This design was run with a modified .lib file in place of the original IHP SG13G2 PDK's. Gate delays, capacitances and power were changed (see the excerpt below), so these are not the results of the original IHP SG13G2. The PDK's .lef, .gds and wire RC files are unchanged.

==> config.mk <==
export PLATFORM = ihp-sg13g2
export DESIGN_NAME = alu_cmd_ctrl
export DESIGN_NICKNAME = d
export VERILOG_FILES = /design/src/rtl/alu_sys_pkg.sv /design/src/rtl/alu_result_serializer.sv /design/src/rtl/alu_cmd_ctrl.sv
export SDC_FILE = /design/constraint.sdc
export NUM_CORES = 1
export LEC_CHECK = 0
export BUFFER_PORTS_ARGS = -buffer_cell sg13g2_buf_1
export CORE_MARGIN = 22
export CORE_UTILIZATION = 57
export DETAILED_ROUTE_END_ITERATION = 10
export LIB_FILES = /design/modified/sg13g2_stdcell_typ_1p20V_25C.lib
export PLACE_DENSITY_LB_ADDON = 0.3
export SKIP_LAST_GASP = 1
export SLEW_MARGIN = 20
export SYNTH_ARGS = -nofsm -noshare
export SYNTH_HDL_FRONTEND = slang
export SYNTH_SLANG_ARGS = --single-unit
==> constraint.sdc <==
create_clock -name CLK -period 2.8 [get_ports CLK]
set_input_delay 0.42 -clock CLK [delete_from_list [all_inputs] [get_ports CLK]]
set_output_delay 0.42 -clock CLK [all_outputs]
set_load 0.1 [all_outputs]
==> src/rtl/alu_sys_pkg.sv <==
// Shared definitions for the ALU command path: frame command bytes,
// controller state encoding, timeout result and ALU function codes.
package alu_sys_pkg;

   // First byte of a frame selects the command.
   localparam logic [7:0]  CMD_ALU_FULL   = 8'hCC;  // CC, A, B, FUN
   localparam logic [7:0]  CMD_ALU_REUSE  = 8'hDD;  // DD, FUN (reuse stored A/B)

   // Result returned when the ALU never raises OUT_VALID.
   localparam logic [15:0] TIMEOUT_RESULT = 16'hFFFF;

   // Controller states, in frame order.
   typedef enum logic [3:0] {
      ST_IDLE     = 4'd0,
      ST_GET_A    = 4'd1,
      ST_GET_B    = 4'd2,
      ST_GET_FUN  = 4'd3,
      ST_GATE     = 4'd4,
      ST_RUN      = 4'd5,
      ST_WAIT_RES = 4'd6,
      ST_SEND_LO  = 4'd7,
      ST_SEND_HI  = 4'd8
   } ctrl_state_e;

   // ALU function codes understood by ALU_Top.
   typedef enum logic [3:0] {
      FUN_ADD    = 4'b0000,
      FUN_SUB    = 4'b0001,
      FUN_MUL    = 4'b0010,
      FUN_DIV    = 4'b0011,
      FUN_AND    = 4'b0100,
      FUN_OR     = 4'b0101,
      FUN_NAND   = 4'b0110,
      FUN_NOR    = 4'b0111,
      FUN_XOR    = 4'b1000,
      FUN_XNOR   = 4'b1001,
      FUN_CMP_EQ = 4'b1010,
      FUN_CMP_GT = 4'b1011,
      FUN_CMP_LT = 4'b1100,
      FUN_SHR    = 4'b1101,
      FUN_SHL    = 4'b1110,
      FUN_NOP    = 4'b1111
   } alu_fun_e;

endpackage

==> src/rtl/alu_result_serializer.sv <==
// Holds the captured ALU result and presents it to the UART TX path as
// two bytes, low byte first, with a valid/busy handshake.
module alu_result_serializer
   import alu_sys_pkg::*;
#(
   parameter int DATA_WIDTH = 8,
   parameter int OUT_WIDTH  = 16
) (
   input  logic                  clk,
   input  logic                  srst,
   input  logic                  load,
   input  logic [OUT_WIDTH-1:0]  load_data,
   input  logic                  send_lo,
   input  logic                  send_hi,
   input  logic                  tx_busy,
   output logic [DATA_WIDTH-1:0] tx_p_data,
   output logic                  tx_d_vld,
   output logic                  tx_accept
);

   localparam int NUM_BYTES = OUT_WIDTH / DATA_WIDTH;

   logic [OUT_WIDTH-1:0]  result_reg;
   logic [DATA_WIDTH-1:0] result_byte [NUM_BYTES];

   // Result register: loaded once per operation, held while both bytes go out.
   always_ff @(posedge clk) begin
      if (srst) begin
         result_reg <= '0;
      end else if (load) begin
         result_reg <= load_data;
      end
   end

   // Split the result into byte lanes, lane 0 being the least significant.
   generate
      for (genvar gi = 0; gi < NUM_BYTES; gi++) begin : g_byte_lane
         assign result_byte[gi] = result_reg[gi*DATA_WIDTH +: DATA_WIDTH];
      end
   endgenerate

   // Data and valid follow the controller state, so they stay stable for as
   // long as the controller sits in a send state waiting for acceptance.
   always_comb begin
      tx_p_data = '0;
      if (send_hi) begin
         tx_p_data = result_byte[1];
      end else if (send_lo) begin
         tx_p_data = result_byte[0];
      end
   end

   assign tx_d_vld  = send_lo | send_hi;
   // A byte is taken at the edge where it is offered and TX is not busy.
   assign tx_accept = tx_d_vld & ~tx_busy;

endmodule

==> src/rtl/alu_cmd_ctrl.sv <==
// Command controller in front of ALU_Top: parses RX frames, sequences the
// ALU clock gate and start pulse, captures the result (or a timeout marker)
// and returns it over UART TX as two bytes.
module alu_cmd_ctrl
   import alu_sys_pkg::*;
#(
   parameter int DATA_WIDTH    = 8,
   parameter int OUT_WIDTH     = 16,
   parameter int ALU_FUN_WIDTH = 4,
   parameter int TIMEOUT       = 8
) (
   input  logic                     CLK,
   input  logic                     RST,
   input  logic [DATA_WIDTH-1:0]    RX_P_DATA,
   input  logic                     RX_D_VLD,
   input  logic [OUT_WIDTH-1:0]     ALU_OUT,
   input  logic                     OUT_VALID,
   input  logic                     TX_BUSY,
   output logic [DATA_WIDTH-1:0]    A,
   output logic [DATA_WIDTH-1:0]    B,
   output logic [ALU_FUN_WIDTH-1:0] ALU_FUN,
   output logic                     ALU_EN,
   output logic                     CLK_GATE_EN,
   output logic [DATA_WIDTH-1:0]    TX_P_DATA,
   output logic                     TX_D_VLD,
   output logic                     RX_DROP
);

   localparam int CNT_W = $clog2(TIMEOUT + 1);

   ctrl_state_e               state_reg, state_next;
   logic [CNT_W-1:0]          wait_cnt_reg;
   logic [DATA_WIDTH-1:0]     a_reg, b_reg;
   logic [ALU_FUN_WIDTH-1:0]  fun_reg;

   logic                      alu_en_next;
   logic                      gate_en_next;
   logic                      rx_drop_next;
   logic                      res_load;
   logic [OUT_WIDTH-1:0]      res_data;
   logic                      send_lo, send_hi;
   logic                      tx_accept;

   // State register.
   always_ff @(posedge CLK) begin
      if (RST) begin
         state_reg <= ST_IDLE;
      end else begin
         state_reg <= state_next;
      end
   end

   // Next-state and control decode; the clock gate covers GATE, RUN and
   // WAIT_RES so the gated ALU clock is already running when ALU_EN arrives.
   always_comb begin
      state_next   = state_reg;
      alu_en_next  = 1'b0;
      gate_en_next = 1'b0;
      rx_drop_next = 1'b0;
      res_load     = 1'b0;
      res_data     = ALU_OUT;
      send_lo      = 1'b0;
      send_hi      = 1'b0;
      case (state_reg)
         ST_IDLE: begin
            if (RX_D_VLD) begin
               if (RX_P_DATA == DATA_WIDTH'(CMD_ALU_FULL)) begin
                  state_next = ST_GET_A;
               end else if (RX_P_DATA == DATA_WIDTH'(CMD_ALU_REUSE)) begin
                  state_next = ST_GET_FUN;
               end
            end
         end
         ST_GET_A: begin
            if (RX_D_VLD) state_next = ST_GET_B;
         end
         ST_GET_B: begin
            if (RX_D_VLD) state_next = ST_GET_FUN;
         end
         ST_GET_FUN: begin
            if (RX_D_VLD) state_next = ST_GATE;
         end
         ST_GATE: begin
            gate_en_next = 1'b1;
            rx_drop_next = RX_D_VLD;
            state_next   = ST_RUN;
         end
         ST_RUN: begin
            gate_en_next = 1'b1;
            alu_en_next  = 1'b1;
            rx_drop_next = RX_D_VLD;
            state_next   = ST_WAIT_RES;
         end
         ST_WAIT_RES: begin
            gate_en_next = 1'b1;
            rx_drop_next = RX_D_VLD;
            if (OUT_VALID) begin
               res_load   = 1'b1;
               state_next = ST_SEND_LO;
            end else if (wait_cnt_reg == CNT_W'(TIMEOUT - 1)) begin
               res_load   = 1'b1;
               res_data   = OUT_WIDTH'(TIMEOUT_RESULT);
               state_next = ST_SEND_LO;
            end
         end
         ST_SEND_LO: begin
            send_lo      = 1'b1;
            rx_drop_next = RX_D_VLD;
            if (tx_accept) state_next = ST_SEND_HI;
         end
         ST_SEND_HI: begin
            send_hi      = 1'b1;
            rx_drop_next = RX_D_VLD;
            if (tx_accept) state_next = ST_IDLE;
         end
         default: begin
            state_next = ST_IDLE;
         end
      endcase
   end

   // Result wait counter: runs only while waiting for OUT_VALID.
   always_ff @(posedge CLK) begin
      if (RST || state_reg != ST_WAIT_RES) begin
         wait_cnt_reg <= '0;
      end else begin
         wait_cnt_reg <= wait_cnt_reg + 1'b1;
      end
   end

   // Operand capture: each field register loads only on its own frame byte.
   always_ff @(posedge CLK) begin
      if (RST) begin
         a_reg   <= '0;
         b_reg   <= '0;
         fun_reg <= '0;
      end else if (RX_D_VLD) begin
         case (state_reg)
            ST_GET_A:   a_reg   <= RX_P_DATA;
            ST_GET_B:   b_reg   <= RX_P_DATA;
            ST_GET_FUN: fun_reg <= RX_P_DATA[ALU_FUN_WIDTH-1:0];
            default: ;
         endcase
      end
   end

   alu_result_serializer #(
      .DATA_WIDTH (DATA_WIDTH),
      .OUT_WIDTH  (OUT_WIDTH)
   ) u_serializer (
      .clk       (CLK),
      .srst      (RST),
      .load      (res_load),
      .load_data (res_data),
      .send_lo   (send_lo),
      .send_hi   (send_hi),
      .tx_busy   (TX_BUSY),
      .tx_p_data (TX_P_DATA),
      .tx_d_vld  (TX_D_VLD),
      .tx_accept (tx_accept)
   );

   assign A           = a_reg;
   assign B           = b_reg;
   assign ALU_FUN     = fun_reg;
   assign ALU_EN      = alu_en_next;
   assign CLK_GATE_EN = gate_en_next;
   assign RX_DROP     = rx_drop_next;

endmodule

==> ihp-sg13g2_excerpts/config.mk <==
# Excerpt of ihp-sg13g2/config.mk
# A value set with ?= is a default, which the design's own settings replace.
export DONT_USE_CELLS += \
sg13g2_lgcp_1 \
sg13g2_sighold \
sg13g2_slgcp_1 \
sg13g2_dfrbp_2
export MIN_ROUTING_LAYER    ?= Metal2
export MAX_ROUTING_LAYER    ?= Metal5
==> ihp-sg13g2_excerpts/tech.lef <==
# Excerpt of ihp-sg13g2/lef/sg13g2_tech.lef
LAYER Metal2
  TYPE ROUTING ;
  DIRECTION VERTICAL ;
  PITCH 0.48 ;
  WIDTH 0.20 ;
END Metal2
LAYER Metal3
  TYPE ROUTING ;
  DIRECTION HORIZONTAL ;
  PITCH 0.42 ;
  WIDTH 0.20 ;
END Metal3
LAYER Metal4
  TYPE ROUTING ;
  DIRECTION VERTICAL ;
  PITCH 0.48 ;
  WIDTH 0.20 ;
END Metal4
LAYER Metal5
  TYPE ROUTING ;
  DIRECTION HORIZONTAL ;
  PITCH 0.42 ;
  WIDTH 0.20 ;
END Metal5
# Excerpt of ihp-sg13g2/lef/sg13g2_stdcell.lef
SITE CoreSite
  CLASS CORE ;
  SIZE 0.48 BY 3.78 ;
END CoreSite
==> ihp-sg13g2_excerpts/setRC.tcl <==
# Excerpt of ihp-sg13g2/setRC.tcl
# Resistance in kohm and capacitance in pF, per um of wire. Final timing uses extracted values instead.
set_layer_rc -layer Metal2 -resistance 2.53519E-03 -capacitance 1.69121E-04
set_layer_rc -layer Metal3 -resistance 1.54329E-03 -capacitance 1.82832E-04
set_layer_rc -layer Metal4 -resistance 6.31424E-04 -capacitance 1.66454E-04
set_layer_rc -layer Metal5 -resistance 6.84051E-04 -capacitance 8.57431E-05
set_wire_rc -signal -resistance 2.07259E-03 -capacitance 1.73072E-04
set_wire_rc -clock -resistance 2.48603E-03 -capacitance 1.44812E-04
==> ihp-sg13g2_excerpts/modified/cells.lib <==
/* Modified .lib (not the original IHP SG13G2 values) */
/* Excerpt of the modified library that the flow read. It holds, for a selection of cell families,
   the type with the most total area after synthesis. It also covers part of the worst setup path
   after layout. Delay tables are given for some arcs of that path, cut to the rows and columns near
   its slews and loads. Of an arc's conditions, only those that set its delay on the path are kept.
   The other tables are samples, cut to their first index points. Everything else is left out. */
/* /design/modified/sg13g2_stdcell_typ_1p20V_25C.lib (modified) */
library (sg13g2_stdcell_typ_1p20V_25C) {
  delay_model : table_lookup;
  capacitive_load_unit (1,pf);
  leakage_power_unit : "1pW";
  time_unit : "1ns";
  voltage_unit : "1V";
  nom_voltage : 1.2;
  power_lut_template (POWER_7x7ds1) {
    variable_1 : input_transition_time;
    variable_2 : total_output_net_capacitance;
  }
  lu_table_template (TIMING_DELAY_7x7ds1) {
    variable_1 : input_net_transition;
    variable_2 : total_output_net_capacitance;
  }
  power_lut_template (passive_POWER_7x1ds1) {
    variable_1 : input_transition_time;
  }
  cell (sg13g2_a221oi_1) {
    area : 14.5152;
    cell_leakage_power : 149.963;
    pin (Y) {
      direction : "output";
      function : "!((A1*A2)+(B1*B2)+C1)";
      internal_power () {
        related_pin : "C1";
        rise_power (POWER_7x7ds1) {
          index_1 ("0.0186, 0.0966");
          index_2 ("0.001, 0.0234, 0.039");
          values ( \
            "0.00368025, 0.00398881, 0.00398984", \
            "0.00353875, 0.00375281, 0.00378697" \
          );
        }
      }
    }
    pin (A1) {
      direction : "input";
      capacitance : 0.0024919;
    }
    pin (A2) {
      direction : "input";
      capacitance : 0.00252207;
    }
    pin (B1) {
      direction : "input";
      capacitance : 0.00245661;
    }
    pin (B2) {
      direction : "input";
      capacitance : 0.0025373;
    }
    pin (C1) {
      direction : "input";
      capacitance : 0.00239896;
    }
  }
  cell (sg13g2_a22oi_1) {
    area : 10.8486;
    pin (Y) {
      direction : "output";
      function : "!((A1*A2)+(B1*B2))";
      timing () {
        related_pin : "A2";
        timing_sense : negative_unate;
        timing_type : combinational;
        when : "(A1 * B1)";
        cell_fall (TIMING_DELAY_7x7ds1) {
          index_1 ("0.0966, 0.174, 0.3294");
          index_2 ("0.001, 0.0234, 0.039");
          values ( \
            "0.0817139, 0.187911, 0.255102", \
            "0.103074, 0.221878, 0.291526", \
            "0.133595, 0.278048, 0.355652" \
          );
        }
      }
    }
    pin (A1) {
      direction : "input";
      capacitance : 0.00260703;
    }
    pin (A2) {
      direction : "input";
      capacitance : 0.00260038;
    }
    pin (B1) {
      direction : "input";
      capacitance : 0.00255181;
    }
    pin (B2) {
      direction : "input";
      capacitance : 0.00253293;
    }
  }
  cell (sg13g2_and2_1) {
    area : 9.072;
    cell_leakage_power : 178.893;
    pin (X) {
      direction : "output";
      function : "(A*B)";
      timing () {
        related_pin : "B";
        timing_sense : positive_unate;
        timing_type : combinational;
        cell_rise (TIMING_DELAY_7x7ds1) {
          index_1 ("0.0966, 0.174");
          index_2 ("0.001, 0.0234");
          values ( \
            "0.150637, 0.253693", \
            "0.181833, 0.286661" \
          );
        }
      }
    }
    pin (A) {
      direction : "input";
      capacitance : 0.00249171;
    }
    pin (B) {
      direction : "input";
      capacitance : 0.0024854;
    }
  }
  cell (sg13g2_buf_1) {
    area : 7.2576;
    cell_leakage_power : 133.484;
    pin (X) {
      direction : "output";
      function : "A";
      timing () {
        related_pin : "A";
        timing_sense : positive_unate;
        timing_type : combinational;
        cell_rise (TIMING_DELAY_7x7ds1) {
          index_1 ("0.0186, 0.0966");
          index_2 ("0.0234, 0.039, 0.0648, 0.108, 0.18");
          values ( \
            "0.107243, 0.147769, 0.214662, 0.326401, 0.512633", \
            "0.138782, 0.179374, 0.246162, 0.358072, 0.544214" \
          );
        }
      }
    }
    pin (A) {
      direction : "input";
      capacitance : 0.00192388;
    }
  }
  cell (sg13g2_dfrbpq_1) {
    area : 48.9888;
    cell_leakage_power : 556.462;
    pin (Q) {
      direction : "output";
      function : "IQ";
      timing () {
        related_pin : "CLK";
        timing_sense : non_unate;
        timing_type : rising_edge;
        cell_fall (TIMING_DELAY_7x7ds1) {
          index_1 ("0.0186, 0.0966");
          index_2 ("0.001, 0.0234");
          values ( \
            "0.183599, 0.24885", \
            "0.228354, 0.293755" \
          );
        }
      }
    }
    pin (CLK) {
      direction : "input";
      capacitance : 0.00243732;
      internal_power () {
        rise_power (passive_POWER_7x1ds1) {
          index_1 ("0.0186, 0.0966, 0.174");
          values ( \
            "0.00950025, 0.00916803, 0.00919073" \
          );
        }
      }
    }
    pin (D) {
      direction : "input";
      capacitance : 0.00124927;
    }
    pin (RESET_B) {
      direction : "input";
      capacitance : 0.00447626;
    }
    ff (IQ,IQN) {
      clear : "RESET_B'";
      clocked_on : "CLK";
      next_state : "D";
    }
  }
  cell (sg13g2_inv_1) {
    area : 5.4432;
    cell_leakage_power : 50.4026;
    pin (Y) {
      direction : "output";
      function : "!(A)";
      timing () {
        related_pin : "A";
        timing_sense : negative_unate;
        timing_type : combinational;
        cell_rise (TIMING_DELAY_7x7ds1) {
          index_1 ("0.0186, 0.0966, 0.174");
          index_2 ("0.001, 0.0234, 0.039");
          values ( \
            "0.0201534, 0.083199, 0.125574", \
            "0.0390367, 0.124831, 0.168895", \
            "0.0484701, 0.157809, 0.207012" \
          );
        }
      }
      internal_power () {
        related_pin : "A";
        rise_power (POWER_7x7ds1) {
          index_1 ("0.0186, 0.0966");
          index_2 ("0.001, 0.0234, 0.039");
          values ( \
            "0.00176131, 0.00226493, 0.00225801", \
            "0.00176079, 0.00198459, 0.00207351" \
          );
        }
      }
    }
    pin (A) {
      direction : "input";
      capacitance : 0.0031542;
    }
  }
  cell (sg13g2_mux2_2) {
    area : 19.9584;
    cell_leakage_power : 337.128;
    pin (X) {
      direction : "output";
      function : "(!S*A0)+(S*A1)";
      timing () {
        related_pin : "A0";
        timing_sense : positive_unate;
        timing_type : combinational;
        cell_rise (TIMING_DELAY_7x7ds1) {
          index_1 ("0.0186, 0.0966, 0.174");
          index_2 ("0.001, 0.0468, 0.078");
          values ( \
            "0.0819104, 0.152663, 0.192896", \
            "0.116197, 0.187357, 0.227524", \
            "0.141106, 0.21376, 0.253914" \
          );
        }
      }
    }
    pin (A0) {
      direction : "input";
      capacitance : 0.00324333;
    }
    pin (A1) {
      direction : "input";
      capacitance : 0.00336407;
    }
    pin (S) {
      direction : "input";
      capacitance : 0.00589935;
    }
  }
  cell (sg13g2_nand2_1) {
    area : 7.2576;
    cell_leakage_power : 108.057;
    pin (Y) {
      direction : "output";
      function : "!(A*B)";
      timing () {
        related_pin : "A";
        timing_sense : negative_unate;
        timing_type : combinational;
        cell_rise (TIMING_DELAY_7x7ds1) {
          index_1 ("0.0186, 0.0966");
          index_2 ("0.001, 0.0234, 0.039");
          values ( \
            "0.0268072, 0.102495, 0.153513", \
            "0.0515726, 0.152825, 0.205663" \
          );
        }
      }
    }
    pin (A) {
      direction : "input";
      capacitance : 0.00245304;
    }
    pin (B) {
      direction : "input";
      capacitance : 0.0025314;
    }
  }
  cell (sg13g2_nor2_1) {
    area : 7.2576;
    cell_leakage_power : 60.5342;
    pin (Y) {
      direction : "output";
      function : "!(A+B)";
    }
    pin (A) {
      direction : "input";
      capacitance : 0.0031319;
    }
    pin (B) {
      direction : "input";
      capacitance : 0.00300663;
    }
  }
  cell (sg13g2_nor3_1) {
    area : 9.072;
    pin (Y) {
      direction : "output";
      function : "!(A+B+C)";
      timing () {
        related_pin : "A";
        timing_sense : negative_unate;
        timing_type : combinational;
        cell_rise (TIMING_DELAY_7x7ds1) {
          index_1 ("0.0186, 0.0966");
          index_2 ("0.001, 0.0234");
          values ( \
            "0.0905846, 0.32521", \
            "0.120761, 0.357521" \
          );
        }
      }
    }
    pin (A) {
      direction : "input";
      capacitance : 0.00310131;
    }
    pin (B) {
      direction : "input";
      capacitance : 0.00311293;
    }
    pin (C) {
      direction : "input";
      capacitance : 0.00298572;
    }
  }
  cell (sg13g2_o21ai_1) {
    area : 9.072;
    cell_leakage_power : 143.103;
    pin (Y) {
      direction : "output";
      function : "!((A1+A2)*B1)";
      timing () {
        related_pin : "A1";
        timing_sense : negative_unate;
        timing_type : combinational;
        cell_rise (TIMING_DELAY_7x7ds1) {
          index_1 ("0.0186, 0.0966, 0.174");
          index_2 ("0.001, 0.0234");
          values ( \
            "0.0741941, 0.248226", \
            "0.105837, 0.284196", \
            "0.126411, 0.314979" \
          );
        }
      }
    }
    pin (A1) {
      direction : "input";
      capacitance : 0.00293325;
    }
    pin (A2) {
      direction : "input";
      capacitance : 0.00290632;
    }
    pin (B1) {
      direction : "input";
      capacitance : 0.00279238;
    }
  }
  cell (sg13g2_or2_1) {
    area : 9.072;
    cell_leakage_power : 74.6817;
    pin (X) {
      direction : "output";
      function : "(A+B)";
      timing () {
        related_pin : "A";
        timing_sense : positive_unate;
        timing_type : combinational;
        cell_rise (TIMING_DELAY_7x7ds1) {
          index_1 ("0.0186, 0.0966");
          index_2 ("0.001, 0.0234");
          values ( \
            "0.0648217, 0.140692", \
            "0.10756, 0.184032" \
          );
        }
      }
    }
    pin (A) {
      direction : "input";
      capacitance : 0.00187625;
    }
    pin (B) {
      direction : "input";
      capacitance : 0.00174581;
    }
  }
  cell (sg13g2_tiehi) {
    area : 7.2576;
    cell_leakage_power : 40.0656;
    pin (L_HI) {
      direction : "output";
      function : "1";
    }
  }
  cell (sg13g2_xnor2_1) {
    area : 14.5152;
    cell_leakage_power : 132.442;
    pin (Y) {
      direction : "output";
      function : "!(A^B)";
      timing () {
        related_pin : "A";
        timing_sense : non_unate;
        timing_type : combinational;
        cell_rise (TIMING_DELAY_7x7ds1) {
          index_1 ("0.0186, 0.0966");
          index_2 ("0.001, 0.0234");
          values ( \
            "0.0516763, 0.177094", \
            "0.0778409, 0.207654" \
          );
        }
      }
    }
    pin (A) {
      direction : "input";
      capacitance : 0.00522826;
    }
    pin (B) {
      direction : "input";
      capacitance : 0.00473213;
    }
  }
}
(results with the modified .lib)
### Cells and area after synthesis, for the excerpt's cell types

Cells by type:

| cell | count | area of all instances (um^2) |
|---|---|---|
| dfrbpq_1 | 44 | 2155.5 |
| a221oi_1 | 18 | 261.3 |
| inv_1 | 46 | 250.4 |
| o21ai_1 | 22 | 199.6 |
| nand2_1 | 23 | 166.9 |
| a22oi_1 | 8 | 86.8 |
| nor2_1 | 11 | 79.8 |
| buf_1 | 10 | 72.6 |
| and2_1 | 4 | 36.3 |
| nor3_1 | 4 | 36.3 |
| xnor2_1 | 2 | 29.0 |
| or2_1 | 3 | 27.2 |
| mux2_2 | 1 | 20.0 |
| tiehi | 1 | 7.3 |
| other types (15) | 48 | 497.1 |
| total | 245 | 3926.1 |

### Worst setup path after layout, arc by arc

With extracted wires. A load is pins plus wire; the timer also models wire resistance, so a delay can differ from the table's value at that load.

| launch | value |
|---|---|
| kind | reg2out |
| launch clock arrival | 0.1979 ns |

Arcs:

| cell | timing arc | transitions | wire delay to the input (ns) | input transition (ns) | fanout | load (pF) | cell delay (ns) |
|---|---|---|---|---|---|---|---|
| dfrbpq_1 | CLK -> Q | rise -> fall | 0.0000 | 0.0406 | 5 | 0.0208 | 0.2538 |
| nor3_1 | A -> Y | fall -> rise | 0.0002 | 0.0850 | 2 | 0.0067 | 0.1765 |
| and2_1 | B -> X | rise -> rise | 0.0000 | 0.1568 | 3 | 0.0086 | 0.2103 |
| buf_1 | A -> X | rise -> rise | 0.0000 | 0.0729 | 8 | 0.0365 | 0.1628 |
| a22oi_1 | A2 -> Y | rise -> fall | 0.0011 | 0.1435 | 1 | 0.0043 | 0.1112 |
| inv_1 | A -> Y | fall -> rise | 0.0000 | 0.0685 | 1 | 0.0024 | 0.0372 |
| buf_1 | A -> X | rise -> rise | 0.0000 | 0.0277 | 1 | 0.1036 | 0.3177 |

| at the end point | value |
|---|---|
| arrival time | 1.4700 ns |
| data required time | 2.3800 ns |
| setup slack | 0.9100 ns |

(results with the modified .lib)
==> impl_results.md <==
* Status: finished clean
* Seq cells post-synth at 44
* Library cells used by synthesis at 29
* CP max stage delay at 0.32 ns
* Top-count cell post-synth: inv_1
* Tightest Pin Transition at 0.4045 ns
* Worst EP arrival at 1.47 ns
* Kind of critical path: flop to output port
* Share of post-route cells with drive strength above 1 at 0.05464
* Clock latency on the worst-skew pair at 0.20 ns
* Gp weighted congestion at 0.5166
* DR pass1 iterations at 4
* Area of the die at 16130 um^2
* IO Port Bufs at 60
* Clk_skew at 0.005087 ns
* Area contributors post-synth: dfrbpq_1, a221oi_1, inv_1
* Top_reg_cell synth: dfrbpq_1
* Crit path max-delay family: buffers and inverters
* Synth cell count leaders: inv_1, dfrbpq_1, nand2_1
* Pins Over Slew Limit at 0
* Row count at 21
* Max FFs per register at 16
* Layout Nets at 393
* Max rail drop VDD at 2.215 mV
* Reg clk slew, reported paths at 0.04 ns
* CP max FO at 8
* Routed len/inst at 21.39 um
* Total of fill cells in the finished design at 332
* Final Hold Viols at 0
* Root Buffer: buf_4
* Die Y at 127.0 um
* P_leak at 104.2 nW
* Initial antenna violation count at 0
* Area of the multi-input gates at 1390 um^2
* # DRC at 0
* Mapped Cells at 245
* Area delta synth->final at 23.66%
* H-tree depth at 3
* Min-Delay Path Class: flop to flop
* # setup viols final at 0
* Final wirelength at 7.830 mm
* Total negative setup slack at 0 ns
* DP Area at 4688 um^2
* Post-DRT Antenna Nets at 0
* CTS Hold Bufs at 0
* Starting density of the core at 0.5991
* Worst path cell trace: nor3_1, and2_1, buf_1, a22oi_1, inv_1, buf_1
* GRT overflow at 0
* Fmax at 529.1 MHz
* Tapcells at 0
* Max-fanout violation count at 0
* Largest net degree at the start of global routing at 9
* Fin util at 0.7409
* Clock buffer depth at 2
* RSZ-0062 raised after global routing: no
* Vias in the first global route at 2001
* Post-CTS Repair Setup Buffers at 0
* First-pass GRT wire length at 12.28 mm
* Sequential fraction of the synthesis area at 0.5490
* Crit end category: output port
* Mapped Area at 3926 um^2
* Vias at 1954
* Post-synth top area share at 0.5490
* Max-Cap Viols at 0
* Post-synth top area cell: dfrbpq_1
* DR iter-0 viols at 89
* Floorplan Core Area at 6554 um^2
* IO Count at 61
* Sinks on Clock Net at 44
* Final HPWL DP at 6.421 mm
* Ant diodes at 0
* Rel. slew slack at 0.8387
* CTS resizes at 0
* Final instance area at 4855 um^2
* Worst Path Required at 2.38 ns
* TritonCTS buffer count at 9
* Gr usage total at 0.06850
* CP bufs+invs at 3
* CTS tree: built
* Storage cell area at 2156 um^2
* CP Launch Type: flop
* P per Cell Area at 228.3 nW/um^2
* Final hold slack at 0.3490 ns
* Syn avg cell area at 16.03 um^2
* Fin crit period at 1.890 ns
* Period utilization at 0.6750
* CP max stage cell: buf_1
* Die width at 127.0 um
* YS warnings at 1
* CP dominant cell by count: buf_1
* Vias per cell at 5.339
-- path summary, 6_finish.rpt --
check                                                               from                                        to  slack [ns]  cells after the start
worst max-delay path                           state_reg[1]$_SDFFE_PP0P_                              TX_P_DATA[1]        0.91                      6
worst min-delay path            u_serializer.result_reg[13]$_SDFFE_PP0P_  u_serializer.result_reg[13]$_SDFFE_PP0P_        0.35                      2
worst max register to register                 state_reg[3]$_SDFFE_PP0P_                         A[4]$_SDFFE_PP0P_        1.33                      7
worst min register to register  u_serializer.result_reg[13]$_SDFFE_PP0P_  u_serializer.result_reg[13]$_SDFFE_PP0P_        0.35                      2
-- metal layers --
| layer | wire length [um] | GRT usage | part of all wire |
|---|---|---|---|
| Metal5 | 0 | 0 | 0 |
| Metal4 | 217 | 0 | 0.028 |
| Metal3 | 3342 | 0.1018 | 0.43 |
| Metal2 | 4270 | 0.1825 | 0.55 |
-- worst register-to-register path: cells and delay by family, from the launching register on --
family | cells | stage delay, ns
flip-flops | 1 | 0.21
AO/OA/AOI/OAI | 1 | 0.10
AND/OR/NAND/NOR | 3 | 0.65
buffers and inverters | 3 | 0.36
-- metrics by stage --
| stage | power, W | worst slack [ns] | cells |
|---|---|---|---|
| 2_1_floorplan | 0.0008458 | 1.079 | 288 |
| 3_3_place_gp | 0.0008745 | 1.182 | 353 |
| 3_5_place_dp | 0.0008763 | 1.131 | 353 |
| 4_1_cts | 0.001111 | 0.9000 | 366 |
| 5_1_grt | 0.001147 | 0.7579 | 366 |
| 6_report | 0.001108 | 0.9100 | 366 |
-- cell usage in the layout, fill, tap and decap left out --
| cell | instances |
|---|---|
| buf_1 | 79 |
| inv_1 | 46 |
| dfrbpq_1 | 44 |
| tiehi | 44 |
| nand2_1 | 23 |
| o21ai_1 | 22 |
| a21oi_1 | 22 |
| a221oi_1 | 18 |
| nor2_1 | 11 |
| buf_4 | 9 |
| a22oi_1 | 8 |
| nor3_1 | 4 |
| and2_1 | 4 |
| nand2b_1 | 4 |
| buf_2 | 4 |
| or2_1 | 3 |
| nor2b_1 | 3 |
| nand2b_2 | 2 |
| nand2_2 | 2 |
| nand3_1 | 2 |
| xor2_1 | 2 |
| xnor2_1 | 2 |
| nor4_1 | 2 |
| and3_1 | 1 |
| a21oi_2 | 1 |
| nor2_2 | 1 |
| nand4_1 | 1 |
| mux2_2 | 1 |
| or4_1 | 1 |
-- kinds of logic after synthesis --
family | Yosys count | synth area share
compound gates | 71 | 0.1940
xor+xnor | 4 | 0.01479
buf+inv | 60 | 0.09520
flops | 44 | 0.5490
mux | 1 | 0.005084
other cells | 1 | 0.001849
simple gates | 64 | 0.1400
-- power by group --
group          internal (W)  switching [W]
registers          0.000747     0.00000674
logic             0.0000299      0.0000859
clock network      0.000112       0.000127
-- cell type report --
type	count	area share
flip-flops and latches	44	0.4439
tie cells	44	0.06577
multi-input cells	140	0.2862
inverters	46	0.05157
clock buffers	13	0.03438
repair buffers	79	0.1181
Note: power is estimated with default switching activity, not from simulation.
